**src/rtl/dec10b8b_stage.sv**
```systemverilog
// 8b/10b decoder stage: turns one 10-bit symbol per cycle back into {K, HGFEDCBA},
// tracks running disparity and flags code and disparity violations. Fixed 1-cycle latency.
module dec10b8b_stage #(
    parameter int unsigned DISP_CHECK = 1,
    parameter logic        RESET_RD   = 1'b0
) (
    input  logic       clk,
    input  logic       reset,
    input  logic       pushin,
    input  logic [9:0] datain,
    input  logic       startin,
    output logic       pushout,
    output logic [8:0] dataout,
    output logic       startout,
    output logic       code_err,
    output logic       disp_err,
    output logic       rd
);

    logic       pushout_q, startout_q, code_err_q, disp_err_q, rd_q;
    logic [8:0] dataout_q;
    logic [8:0] dataout_d;
    logic       code_err_d, disp_err_d, rd_d;

    logic [5:0] s6;
    logic [3:0] f4, f4n;
    logic [4:0] x5;
    logic [2:0] y3, ones6, ones4;
    logic       v6, v4, k28, a7, p7, k28_ok, k_flag;
    logic       rd_in, rd_mid, de6, de4;
    logic       alt_needed, kx7;

    // Sub-blocks rearranged so literals read in transmission order: abcdei and fghj.
    assign s6 = {datain[0], datain[1], datain[2], datain[3], datain[4], datain[5]};
    assign f4 = {datain[6], datain[7], datain[8], datain[9]};
    // K28 after 110000 carries the 4b in complement sense; fold it back to one table.
    assign f4n = (k28 && s6 == 6'b110000) ? ~f4 : f4;

    always_comb begin
        v6  = 1'b1;
        k28 = 1'b0;
        x5  = 5'd0;
        case (s6)
            6'b100111, 6'b011000: x5 = 5'd0;
            6'b011101, 6'b100010: x5 = 5'd1;
            6'b101101, 6'b010010: x5 = 5'd2;
            6'b110001:            x5 = 5'd3;
            6'b110101, 6'b001010: x5 = 5'd4;
            6'b101001:            x5 = 5'd5;
            6'b011001:            x5 = 5'd6;
            6'b111000, 6'b000111: x5 = 5'd7;
            6'b111001, 6'b000110: x5 = 5'd8;
            6'b100101:            x5 = 5'd9;
            6'b010101:            x5 = 5'd10;
            6'b110100:            x5 = 5'd11;
            6'b001101:            x5 = 5'd12;
            6'b101100:            x5 = 5'd13;
            6'b011100:            x5 = 5'd14;
            6'b010111, 6'b101000: x5 = 5'd15;
            6'b011011, 6'b100100: x5 = 5'd16;
            6'b100011:            x5 = 5'd17;
            6'b010011:            x5 = 5'd18;
            6'b110010:            x5 = 5'd19;
            6'b001011:            x5 = 5'd20;
            6'b101010:            x5 = 5'd21;
            6'b011010:            x5 = 5'd22;
            6'b111010, 6'b000101: x5 = 5'd23;
            6'b110011, 6'b001100: x5 = 5'd24;
            6'b100110:            x5 = 5'd25;
            6'b010110:            x5 = 5'd26;
            6'b110110, 6'b001001: x5 = 5'd27;
            6'b001110:            x5 = 5'd28;
            6'b101110, 6'b010001: x5 = 5'd29;
            6'b011110, 6'b100001: x5 = 5'd30;
            6'b101011, 6'b010100: x5 = 5'd31;
            6'b001111, 6'b110000: begin
                x5  = 5'd28;
                k28 = 1'b1;
            end
            default: v6 = 1'b0;
        endcase
    end

    always_comb begin
        v4 = 1'b1;
        a7 = 1'b0;
        p7 = 1'b0;
        y3 = 3'd0;
        case (f4n)
            4'b1011, 4'b0100: y3 = 3'd0;
            4'b1001:          y3 = 3'd1;
            4'b0101:          y3 = 3'd2;
            4'b1100, 4'b0011: y3 = 3'd3;
            4'b1101, 4'b0010: y3 = 3'd4;
            4'b1010:          y3 = 3'd5;
            4'b0110:          y3 = 3'd6;
            4'b1110, 4'b0001: begin
                y3 = 3'd7;
                p7 = 1'b1;
            end
            4'b0111, 4'b1000: begin
                y3 = 3'd7;
                a7 = 1'b1;
            end
            default: v4 = 1'b0;
        endcase
    end

    assign k28_ok = (f4n == 4'b0100) || (f4n == 4'b1001) || (f4n == 4'b0101) ||
                    (f4n == 4'b0011) || (f4n == 4'b0010) || (f4n == 4'b1010) ||
                    (f4n == 4'b0110) || (f4n == 4'b1000);

    assign ones6 = 3'($countones(s6));
    assign ones4 = 3'($countones(f4));
    assign rd_in = startin ? RESET_RD : rd_q;

    always_comb begin
        if (ones6 > 3'd3 || s6 == 6'b000111) begin
            rd_mid = 1'b1;
        end else if (ones6 < 3'd3 || s6 == 6'b111000) begin
            rd_mid = 1'b0;
        end else begin
            rd_mid = rd_in;
        end
        if (ones4 > 3'd2 || f4 == 4'b0011) begin
            rd_d = 1'b1;
        end else if (ones4 < 3'd2 || f4 == 4'b1100) begin
            rd_d = 1'b0;
        end else begin
            rd_d = rd_mid;
        end
    end

    assign de6 = (ones6 < 3'd2) || (ones6 > 3'd4) ||
                 (ones6 == 3'd4 && rd_in) || (ones6 == 3'd2 && !rd_in) ||
                 (s6 == 6'b000111 && !rd_in) || (s6 == 6'b111000 && rd_in);
    assign de4 = (ones4 == 3'd0) || (ones4 == 3'd4) ||
                 (ones4 == 3'd3 && rd_mid) || (ones4 == 3'd1 && !rd_mid) ||
                 (f4 == 4'b0011 && !rd_mid) || (f4 == 4'b1100 && rd_mid);

    // A7 is mandatory exactly where P7 would create a run of five.
    assign alt_needed = ((x5 == 5'd17 || x5 == 5'd18 || x5 == 5'd20) && !rd_mid) ||
                        ((x5 == 5'd11 || x5 == 5'd13 || x5 == 5'd14) && rd_mid);
    assign kx7 = (x5 == 5'd23) || (x5 == 5'd27) || (x5 == 5'd29) || (x5 == 5'd30);

    always_comb begin
        k_flag     = 1'b0;
        code_err_d = !v6 || !v4;
        if (k28) begin
            k_flag = 1'b1;
            if (!k28_ok) code_err_d = 1'b1;
        end else if (a7) begin
            if (kx7) k_flag = 1'b1;
            else if (!alt_needed) code_err_d = 1'b1;
        end else if (p7 && alt_needed) begin
            code_err_d = 1'b1;
        end
        dataout_d  = code_err_d ? 9'h000 : {k_flag, y3, x5};
        disp_err_d = (DISP_CHECK != 0) && (de6 || de4);
    end

    always_ff @(posedge clk or posedge reset) begin
        if (reset) begin
            pushout_q  <= 1'b0;
            dataout_q  <= 9'h000;
            startout_q <= 1'b0;
            code_err_q <= 1'b0;
            disp_err_q <= 1'b0;
            rd_q       <= RESET_RD;
        end else begin
            pushout_q <= pushin;
            if (pushin) begin
                dataout_q  <= dataout_d;
                startout_q <= startin;
                code_err_q <= code_err_d;
                disp_err_q <= disp_err_d;
                rd_q       <= rd_d;
            end
        end
    end

    assign pushout  = pushout_q;
    assign dataout  = dataout_q;
    assign startout = startout_q;
    assign code_err = code_err_q;
    assign disp_err = disp_err_q;
    assign rd       = rd_q;

endmodule

```
**config.mk**
```make
export PLATFORM = asap7
export DESIGN_NAME = dec10b8b_stage
export DESIGN_NICKNAME = d
export VERILOG_FILES = /design/src/rtl/dec10b8b_stage.sv
export SDC_FILE = /design/constraint.sdc
export NUM_CORES = 1
export LEC_CHECK = 0
export ABC_AREA = 0
export BUFFER_PORTS_ARGS = -buffer_cell BUFx2_ASAP7_75t_R
export CAP_MARGIN = 15
export CORE_UTILIZATION = 59
export CORNER = TC
export CTS_CLUSTER_DIAMETER = 30
export DETAILED_ROUTE_END_ITERATION = 8
export PLACE_DENSITY = 0.79
export SKIP_CTS_REPAIR_TIMING = 1
export SYNTH_ARGS = -nofsm -noshare
export SYNTH_HDL_FRONTEND = slang
export SYNTH_SLANG_ARGS = --single-unit
```
**constraint.sdc**
```tcl
# times in ps, capacitances in fF
create_clock -name clk -period 607 [get_ports clk]
set_input_delay 121.4 -clock clk [delete_from_list [all_inputs] [get_ports clk]]
set_output_delay 121.4 -clock clk [all_outputs]
set_load 5 [all_outputs]
```
After elaboration in Yosys (flattened, before gate mapping)
Index checks and enable logic that the tools add are counted.
- output and inout bits: 14
- RAM bits: 0
- bits of input ports: 14
- bits in latches: 0
- flip-flop bits (word level): 14
- memory bits (read-only): 0
- memories kept: 0
- word-level logic and storage cells: 193
- bitwise operators: 1
- mux-type cells: 23
- multiply operators: 0
- shift-type cells: 0
- add/subtract/negate cells: 8
- eq/ne operators: 79
- $lt $le $gt $ge: 6
- reductions and logical operators: 70
- div/mod/pow operators: 0
- operators by type and width (cell ; number):
    $pmux 5 s31 ; 1
    $eq 6x6->1 const B ; 24
    $eq 6x5->1 const B ; 14
    $reduce_or 48->1 ; 1
    $eq 6x4->1 const B ; 7
    $reduce_or 2->1 ; 18
    $eq 5x5->1 const B ; 7
    $eq 4x4->1 const B ; 8
    $logic_or 1x1->1 ; 31
    $pmux 3 s7 ; 1
    $mux 1 ; 19
    $eq 6x3->1 const B ; 3
    $eq 4x3->1 const B ; 4
    $eq 5x4->1 const B ; 3
    $reduce_or 14->1 ; 1
    $eq 4x2->1 const B ; 3
    $logic_and 1x1->1 ; 12
    $add 1x1->2 ; 5
    $lt 3x2->1 const B ; 3
    $mux 9 ; 1
    $add 2x2->3 ; 2
    $eq 3x2->1 const B ; 2
    $eq 3x3->1 const B ; 2
    $gt 3x2->1 const B ; 2
    10 further kinds ; 13

Depth between registers and ports, before layout
Gate-level depths: netlist of the first run.
- word-level depth: 16
- gate-level depth with buffers: 15
- mapped depth without buffers: 11

Worst setup path before layout of the first run
OpenSTA, ideal clock, no wires.
- path type: input -> register
- start: input port datain[1]
- end: register dataout_q[0] (netlist: dataout[0])
- setup slack: 41.3 ps
- setup time: 8.5 ps
- stages: 12
- buffers on the path: 2
- required time: 598.5 ps
- arrival time: 557.2 ps
- cells stage by stage: FAx1 > FAx1 > XNOR2x2 > OR3x1 > OA211x2 > BUFx6f > OR4x1 > AO21x1 > AO32x1 > AO21x1 > BUFx6f > AO22x2
- word-level cells in the longest chain between the ends: 16
- elaborated cells between the ends (all ways): 136
- those cells by class: add/sub: 2; order compare: 2; eq/ne: 72; mux: 16; reduce/logical: 44
- ends and longest elaborated chain (what ; line ; RTL):
    start, declared ; 10 ; input logic [9:0] datain,
    parallel branches: the longest is 15 deep, another holds $add 3x2->3 ; n/a ;
    $mux 9 (*) ; 158 ; dataout_d = code_err_d ? 9'h000 : {k_flag, y3, x5};
    end signal, assigned ; 173 ; dataout_q <= dataout_d;
    end, declared ; 21 ; logic [8:0] dataout_q;
Mark *: on every way between the ends.
A chain may end at the register's enable or synchronous reset.

Worst setup path in the final report of the first run
Ends and elaborated chain as after synthesis.

==> impl_metrics.json, run 1 <==
{
  "hold_depth": 1,
  "topRoutingLayerUsed": "M5",
  "first_pass_iters": 2,
  "core.rowCount": 26,
  "numCtsBuffers": 3,
  "n_antenna_cell": 0,
  "yosysWarnings": 1,
  "crit_slowest_cell": "FAx1",
  "cp.arrival_ps": 596,
  "clock.fmax_ghz": 1.790,
  "power.density_nw_per_um2": 3390,
  "grt_usage": 0.08717,
  "cts_tree": "built",
  "m4_length_um": 62,
  "worst_pin_slew_ps": 108.1,
  "portBuffers": 27,
  "h-tree-depth": 1,
  "pre_cts_slack_ps": 1.974,
  "wl_per_cell_um": 1.617,
  "grt_setup_unrepaired": "no",
  "synth_area_um2": 29.76,
  "post-route-period-util": 0.9202,
  "start_util": 0.5992,
  "period_minus_slack_ps": 558.6,
  "leakage_nw": 23.09,
  "die_w_um": 9.101,
  "cts.clk_slew.worst_paths_ps": 24,
  "ys.flop_type": "DFFASRHQNx1",
  "viasPerCell": 7.202,
  "skew_ps": 2.517,
  "cts.sinks": 14,
  "seq_area_frac_synth": 0.1783,
  "ys_types": 36,
  "syn_avg_cell_area_um2": 0.1098,
  "coreArea_um2": 49.66,
  "num_io_pins": 28,
  "detail-route-antenna-nets": 0,
  "maxCapViolCount": 0,
  "drive_gt1_frac": 0.3390,
  "die_area_um2": 82.83,
  "grt_pass1_vias": 2186,
  "crit_required_ps": 644,
  "drt-m2-wl_um": 205,
  "ys_seq_elements": 14,
  "worstPathCellList": "BUFx2 -> FAx1 -> FAx1 -> NAND2x1 -> FAx1 -> INVx1 -> OA211x2 -> OR4x1 -> AO21x1 -> AO32x1 -> AO21x1 -> AO22x2",
  "slowest_delay_ps": 85,
  "areaGrowthSynthToFinish_pct": 9.113,
  "die_h_um": 9.101,
  "path_buf_inv": 2,
  "grt.overflow.total": 0,
  "setup-violations-final": 0,
  "vdd_drop_max_mv": 0.6499,
  "cp_common_cell": "FAx1",
  "layout_setup_ws_ps": 48.41,
  "hold_class": "flip-flop to flip-flop",
  "cts_buffer_depth": 2,
  "synthCells": 271,
  "fillers": 303,
  "crit_fanout": 10,
  "drv_slew": 0,
  "drcViolationCount": 0,
  "cp_top_family": "adder cells",
  "path_depth": 12,
  "grt_pass1_wl_um": 946,
  "route.m3.wl_um": 281,
  "start_kind": "primary input",
  "clockRootBuffer": "BUFx2",
  "tns_ps": 0,
  "status": "complete, no violations",
  "endpoint_kind": "flip-flop",
  "grt_max_degree": 27,
  "hold_violations": 0,
  "slew_headroom": 0.6621,
  "ys_async_sr_fraction": 1.000,
  "rr_worst_depth": 8,
  "route.vias.total": 2499,
  "fin_nets": 313,
  "clk_latency_ps": 42,
  "globalplace.congestion": 0.5143,
  "drt_iter0_drc": 115,
  "dp_hpwl_um": 424,
  "totalWireLength_um": 561,
  "crit_type": "primary input to flip-flop"
}
==> cells in the final DEF, fill, tap and decap left out, drive strengths merged, types with 4 or more instances in the layout <==
cell / count
AO21: 39
BUF: 37
INV: 33
NAND2: 23
OA21: 16
DFFASRHQN: 14
TIEHI: 14
OR3: 13
AND2: 11
AO22: 10
NOR2: 9
AND3: 9
OA211: 9
OR4: 8
AND4: 6
OAI21: 5
AO32: 5
OR2: 5
AOI21: 4
XOR2: 4
==> synth_stat cells (2+ instances only) <==
library cell / number / area share
AO221x1: 2 / 0.0098
BUFx2: 21 / 0.051
OR4x1: 8 / 0.027
BUFx6f: 5 / 0.024
AND4x1: 6 / 0.021
AND3x1: 9 / 0.026
AO32x1: 5 / 0.020
XOR2x2: 4 / 0.022
NAND3x1: 3 / 0.016
AND5x1: 2 / 0.0078
AND2x2: 11 / 0.032
OAI21x1: 5 / 0.020
XNOR2x2: 3 / 0.016
INVx1: 32 / 0.047
OR3x1: 13 / 0.038
DFFASRHQNx1: 14 / 0.18
NOR2x1: 9 / 0.026
OR2x2: 5 / 0.015
AO21x1: 39 / 0.11
AO22x2: 9 / 0.044
OA211x2: 9 / 0.035
OAI22x1: 2 / 0.0098
AOI21x1: 4 / 0.016
OA21x2: 16 / 0.055
NAND2x1: 22 / 0.065
FAx1: 3 / 0.021
==> state kept, by name, indices dropped and copies added (netlist names) <==
name	flops
code_err	1
rd	1
pushout	1
disp_err	1
startout	1
dataout	9
==> power by group <==
| part | total, mW | internal [mW] | switching (mW) |
|---|---|---|---|
| clock | 0.0191 | 0.0106 | 0.00850 |
| sequential | 0.0273 | 0.0257 | 0.00163 |
| combinational | 0.0637 | 0.0281 | 0.0356 |
==> through the flow <==
stage	util	cells	hold WS, ps	instance area [um2]	total power [mW]
after global placement	0.6459	343	60.91	32.08	0.09102
after detailed placement	0.6459	343	63.62	32.08	0.09168
after CTS	0.6538	347	62.49	32.47	0.1102
after global routing	0.6538	347	63.49	32.47	0.1142
after floorplan	-	284	57.98	30.33	0.08449
final	0.6538	347	62.51	32.47	0.1101
==> final timing paths <==
path	startpoint	slack (ps)	to
worst max-delay path	datain[1]	48	dataout[0]
worst min-delay path	rd	63	rd
worst max register to register	rd	249	dataout[0]
worst min register to register	rd	63	rd
max in group asynchronous	reset	483	rd
min in group asynchronous	reset	99	dataout[4]
==> cells by family (layout without fill, tap and decap cells) <==
family / count (synthesis) / after routing / share of synthesized area
AOI/OAI and AO/OA: 96 / 96 / 0.3484
xor gates and xnor gates: 7 / 7 / 0.03773
adders and majority gates: 4 / 4 / 0.02499
buffers and inverters: 59 / 70 / 0.1254
DFF: 14 / 14 / 0.1783
other: 1 / 14 / 0.001470
and+or+nand+nor: 90 / 90 / 0.2837
==> cell type report <==
cell class	count	area, um2	area share
Multi-Input combinational cell	197	20.67	0.6367
Tap cell	52	1.516	0.04670
Tie cell	14	0.6124	0.01886
Inverter	33	1.473	0.04535
Timing Repair Buffer	33	2.493	0.07678
Sequential cell	14	5.307	0.1634
Clock buffer	4	0.3937	0.01212
==> metal layers <==
metal,GRT usage,vias to the layer above
M7,0,-
M2,0.2078,1340
M1,-,982
M4,0.01901,13
M6,0,0
M5,0.01557,0
M3,0.1778,164
Note: power is estimated with default switching activity, not from simulation.
==> inputs of run 2 (changes only) <==
Settings changed: CORE_UTILIZATION 59 to 40, PLACE_DENSITY 0.79 to 0.57.
==> run 2 against run 1 <==
Net effect:
- clock-buffer cell count unchanged
- critical path depth unchanged
- clock power about the same
- design area up 1.2%
- total power up 0.54%
- sequential share of layout area down 0.19 points
- core utilization fell by 20 points
- non-clock buffer count is 1 higher
- via count is 2.2% lower
- cell count up 3.2%
- register-to-register slack barely moved
- worst setup slack improved by 0.92 ps
- largest power group unchanged
- highest routed layer unchanged
==> impl_metrics.json, run 2 (same netlist as run 1, synthesis figures left out) <==
{
  "status": "complete, no violations",
  "grt_usage": 0.06828,
  "num_io_pins": 28,
  "grt_pass1_vias": 2275,
  "fillers": 403,
  "cts.sinks": 14,
  "layout_common_cells": "AO21x1, INVx1, BUFx2",
  "seqPwrFrac": 0.246,
  "power.density_nw_per_um2": 3369,
  "n_antenna_cell": 0,
  "finalPower_mw": 0.1107,
  "grt.overflow.total": 0,
  "areaGrowthSynthToFinish_pct": 10.39,
  "die_w_um": 10.63,
  "wl_per_cell_um": 1.732,
  "coreArea_um2": 71.86,
  "layout_setup_ws_ps": 49.34,
  "placed_cell_area_um2": 32.46,
  "numCtsBuffers": 3,
  "first_pass_iters": 4,
  "globalplace.congestion": 0.5280,
  "cts_tree": "built",
  "final_util": 0.4571,
  "setup-violations-final": 0,
  "skew_ps": 2.644,
  "whs_ps": 59.82,
  "grt_setup_unrepaired": "no",
  "crit_fanout": 10,
  "clock.fmax_ghz": 1.793,
  "start_util": 0.4141,
  "h-tree-depth": 1,
  "drcViolationCount": 0,
  "maxCapViolCount": 0,
  "die_area_um2": 112.9,
  "clk_latency_ps": 42,
  "hold_violations": 0,
  "design_area_um2": 32.85,
  "cts.clk_slew.worst_paths_ps": 25,
  "tns_ps": 0,
  "start_kind": "primary input",
  "clockRootBuffer": "BUFx2",
  "clkPwrFrac": 0.173,
  "period_minus_slack_ps": 557.7,
  "p_int_mw": 0.06442,
  "power.share.combinational": 0.581,
  "totalWireLength_um": 620,
  "drt_iter0_drc": 90,
  "detail-route-antenna-nets": 0,
  "pre_cts_slack_ps": 2.928,
  "post-route-period-util": 0.9187,
  "route.vias.total": 2443,
  "final_common_cell": "AO21x1",
  "drive_gt1_frac": 0.3412,
  "viasPerCell": 6.824,
  "r2r_slack_ps": 248,
  "largest_register_ffs": 9,
  "leakage_nw": 23.19,
  "fin_nets": 314,
  "cts_buffer_depth": 2,
  "dp_hpwl_um": 452.1,
  "sw_frac_of_total": 0.4177,
  "fin_cells": 358,
  "dp.cells": 354,
  "vdd_drop_max_mv": 0.9024,
  "drv_slew": 0,
  "grt_pass1_wl_mm": 1.039,
  "worst_pin_slew_ps": 115.5,
  "core.rowCount": 31,
  "crit_type": "primary input to flip-flop",
  "endpoint_kind": "flip-flop",
  "cp.arrival_ps": 595,
  "grt_max_degree": 27,
  "crit_required_ps": 644,
  "p_sw_mw": 0.04622,
  "die_h_um": 10.63,
  "hold_class": "flip-flop to flip-flop",
  "portBuffers": 27,
  "slew_headroom": 0.6392
}
run 2: area by class of cell:
type,count,area (um2),share of cell area
Tie cell,14,0.6124,0.01864
Tap cell,62,1.808,0.05504
Clock buffer,4,0.3937,0.01198
Sequential cell,14,5.307,0.1616
Inverter,33,1.473,0.04483
Multi-Input combinational cell,197,20.67,0.6294
Timing Repair Buffer,34,2.581,0.07856
run 2: final timing paths:
kind,from,endpoint,cells after the start
min in group asynchronous,reset,dataout[0],2
min reg2reg,rd,rd,1
max reg2reg,rd,dataout[3],8
max,datain[1],dataout[3],12
min,rd,rd,1
max in group asynchronous,reset,pushout,2
run 2: power by group through the flow:
stage,Combinational [mW],Sequential (mW),Clock (mW)
6_report,0.0642,0.0272,0.0192
5_1_grt,0.0674,0.0274,0.0204
4_1_cts,0.0645,0.0273,0.0196
3_5_place_dp,0.0644,0.0279,0
3_3_place_gp,0.0640,0.0279,0
2_1_floorplan,0.0568,0.0277,0
run 2: metal layers:
metal,wire length (um),vias to the layer above,GRT usage,part of all wire
M5,10,0,0.01208,0.016
M1,-,984,-,-
M4,48,13,0.01270,0.077
M2,256,1323,0.1662,0.41
M7,0,-,0,0
M3,304,123,0.1378,0.49
M6,0,0,0,0
run 2: critical path, stage by stage:
cell and delay, ps:
BUFx2 20, FAx1 84, FAx1 72, NAND2x1 26, FAx1 28, INVx1 16
OA211x2 42, OR4x1 45, AO21x1 23, AO32x1 29, AO21x1 44, AO22x2 40
==> inputs of run 3 (changes only) <==
Settings changed: BUFFER_PORTS_ARGS -buffer_cell BUFx2_ASAP7_75t_R to not set, CORE_UTILIZATION 40 to 30, DONT_BUFFER_PORTS set to 1, PLACE_DENSITY 0.57 to 0.43.
==> run 3 against run 2 <==
Net effect:
- design area decreased by 6.4%
- total power is 11% lower
- maximum frequency grew 4.3%
- sequential power barely moved
- combinational power shrank 19%
- die area up 27%
- first-iteration DRC count is 2.2% higher
- cell count fell by 6.1%
==> impl_metrics.json, run 3 (same netlist as run 1, synthesis figures left out) <==
{
  "cts.clk_slew.worst_paths_ps": 25,
  "drv_slew": 0,
  "fin_cells": 336,
  "final_util": 0.3200,
  "slew_headroom": 0.6306,
  "final_common_cell": "AO21x1",
  "grt_pass1_wl_mm": 1.072,
  "placed_cell_area_um2": 30.34,
  "tns_ps": 0,
  "clockRootBuffer": "BUFx2",
  "slowest_delay_ps": 82,
  "fin_nets": 282,
  "die_w_um": 11.96,
  "start_kind": "primary input",
  "cp.arrival_ps": 572,
  "cts_tree": "built",
  "hold_depth": 1,
  "path_depth": 10,
  "drcViolationCount": 0,
  "setup-violations-final": 0,
  "pre_cts_slack_ps": 22.37,
  "largest_register_ffs": 9,
  "endpoint_kind": "flip-flop",
  "hold_class": "flip-flop to flip-flop",
  "leakage_nw": 20.58,
  "maxCapViolCount": 0,
  "vdd_drop_max_mv": 1.003,
  "dp.cells": 332,
  "path_buf_inv": 0,
  "coreArea_um2": 96.05,
  "wl_per_cell_um": 1.994,
  "start_util": 0.3098,
  "cts.sinks": 14,
  "portBuffers": 0,
  "design_area_um2": 30.73,
  "skew_ps": 2.375,
  "die_h_um": 11.96,
  "hold_violations": 0,
  "crit_required_ps": 644,
  "grt_max_degree": 28,
  "num_io_pins": 28,
  "power.density_nw_per_um2": 3190,
  "cts_buffer_depth": 2,
  "cp_top_family": "compound AO/OA/AOI/OAI gates",
  "viasPerCell": 6.857,
  "core.rowCount": 36,
  "finalPower_mw": 0.09804,
  "detail-route-antenna-nets": 0,
  "globalplace.congestion": 0.5210,
  "route.vias.total": 2304,
  "numCtsBuffers": 3,
  "post-route-period-util": 0.8805,
  "hp-start": "rd",
  "areaGrowthSynthToFinish_pct": 3.282,
  "crit_path_start": "datain[1]",
  "worstPathCellList": "FAx1 -> FAx1 -> XNOR2x2 -> OR3x1 -> OA211x2 -> OR4x1 -> AO21x1 -> AO32x1 -> AO21x1 -> AO22x2",
  "period_minus_slack_ps": 534.5,
  "grt_setup_unrepaired": "no",
  "rr_worst_depth": 8,
  "layout_common_cells": "AO21x1, INVx1, NAND2x1",
  "drt_iter0_drc": 92,
  "worst_pin_slew_ps": 118.2,
  "clk_latency_ps": 42,
  "h-tree-depth": 1,
  "dp_hpwl_um": 481.1,
  "rr_startpoint": "rd",
  "grt.overflow.total": 0,
  "totalWireLength_um": 670,
  "grt_pass1_vias": 2113,
  "status": "complete, no violations",
  "whs_ps": 61.52,
  "layout_setup_ws_ps": 72.53,
  "drive_gt1_frac": 0.2614,
  "n_antenna_cell": 0,
  "first_pass_iters": 3,
  "crit_type": "primary input to flip-flop",
  "clock.fmax_ghz": 1.871,
  "die_area_um2": 143.0,
  "crit_slowest_cell": "FAx1",
  "crit_fanout": 27,
  "grt_usage": 0.05794
}
run 3: cell count changes in the layout (fill, tap and decap cells not counted):
cell   before  now
BUFx2      30    3
BUFx3       7    2
run 3: power by group:
| part | switching, mW | internal [mW] |
|---|---|---|
| combinational | 0.0281 | 0.0236 |
| sequential | 0.00155 | 0.0257 |
| clock | 0.00855 | 0.0106 |
| total | 0.0382 | 0.0598 |
run 3: worst register-to-register path, stage by stage, from the launching register on:
cell and delay, ps:
DFFASRHQNx1 72, OR2x2 36, OR3x1 31, OA211x2 33, OR4x1 45, AO21x1 24
AO32x1 29, AO21x1 44, AO22x2 42
run 3: layout make-up:
| class | count | area (um2) |
|---|---|---|
| fillers | 495 | 65.32 |
| clock buffers | 4 | 0.3937 |
| inverters | 33 | 1.473 |
| flip-flops and latches | 14 | 5.307 |
| well taps | 72 | 2.100 |
| multi-input cells | 197 | 20.67 |
| tie cells | 14 | 0.6124 |
| repair buffers | 2 | 0.1750 |
run 3: path summary, 6_finish.rpt:
check                              to  slack (ps)
min                                rd          62
min reg2reg                        rd          62
max in group asynchronous     pushout         497
max                        dataout[3]          73
min in group asynchronous  dataout[0]          84
max reg2reg                dataout[3]         248
run 3: metal layers:
metal  wire length, um  track usage  vias up
M2                 287       0.1402     1279
M3                 304       0.1111       91
M6                   0            0        0
M7                   0            0        -
M5                  16      0.01191        0
M4                  62      0.01956       14
M1                   -            -      920
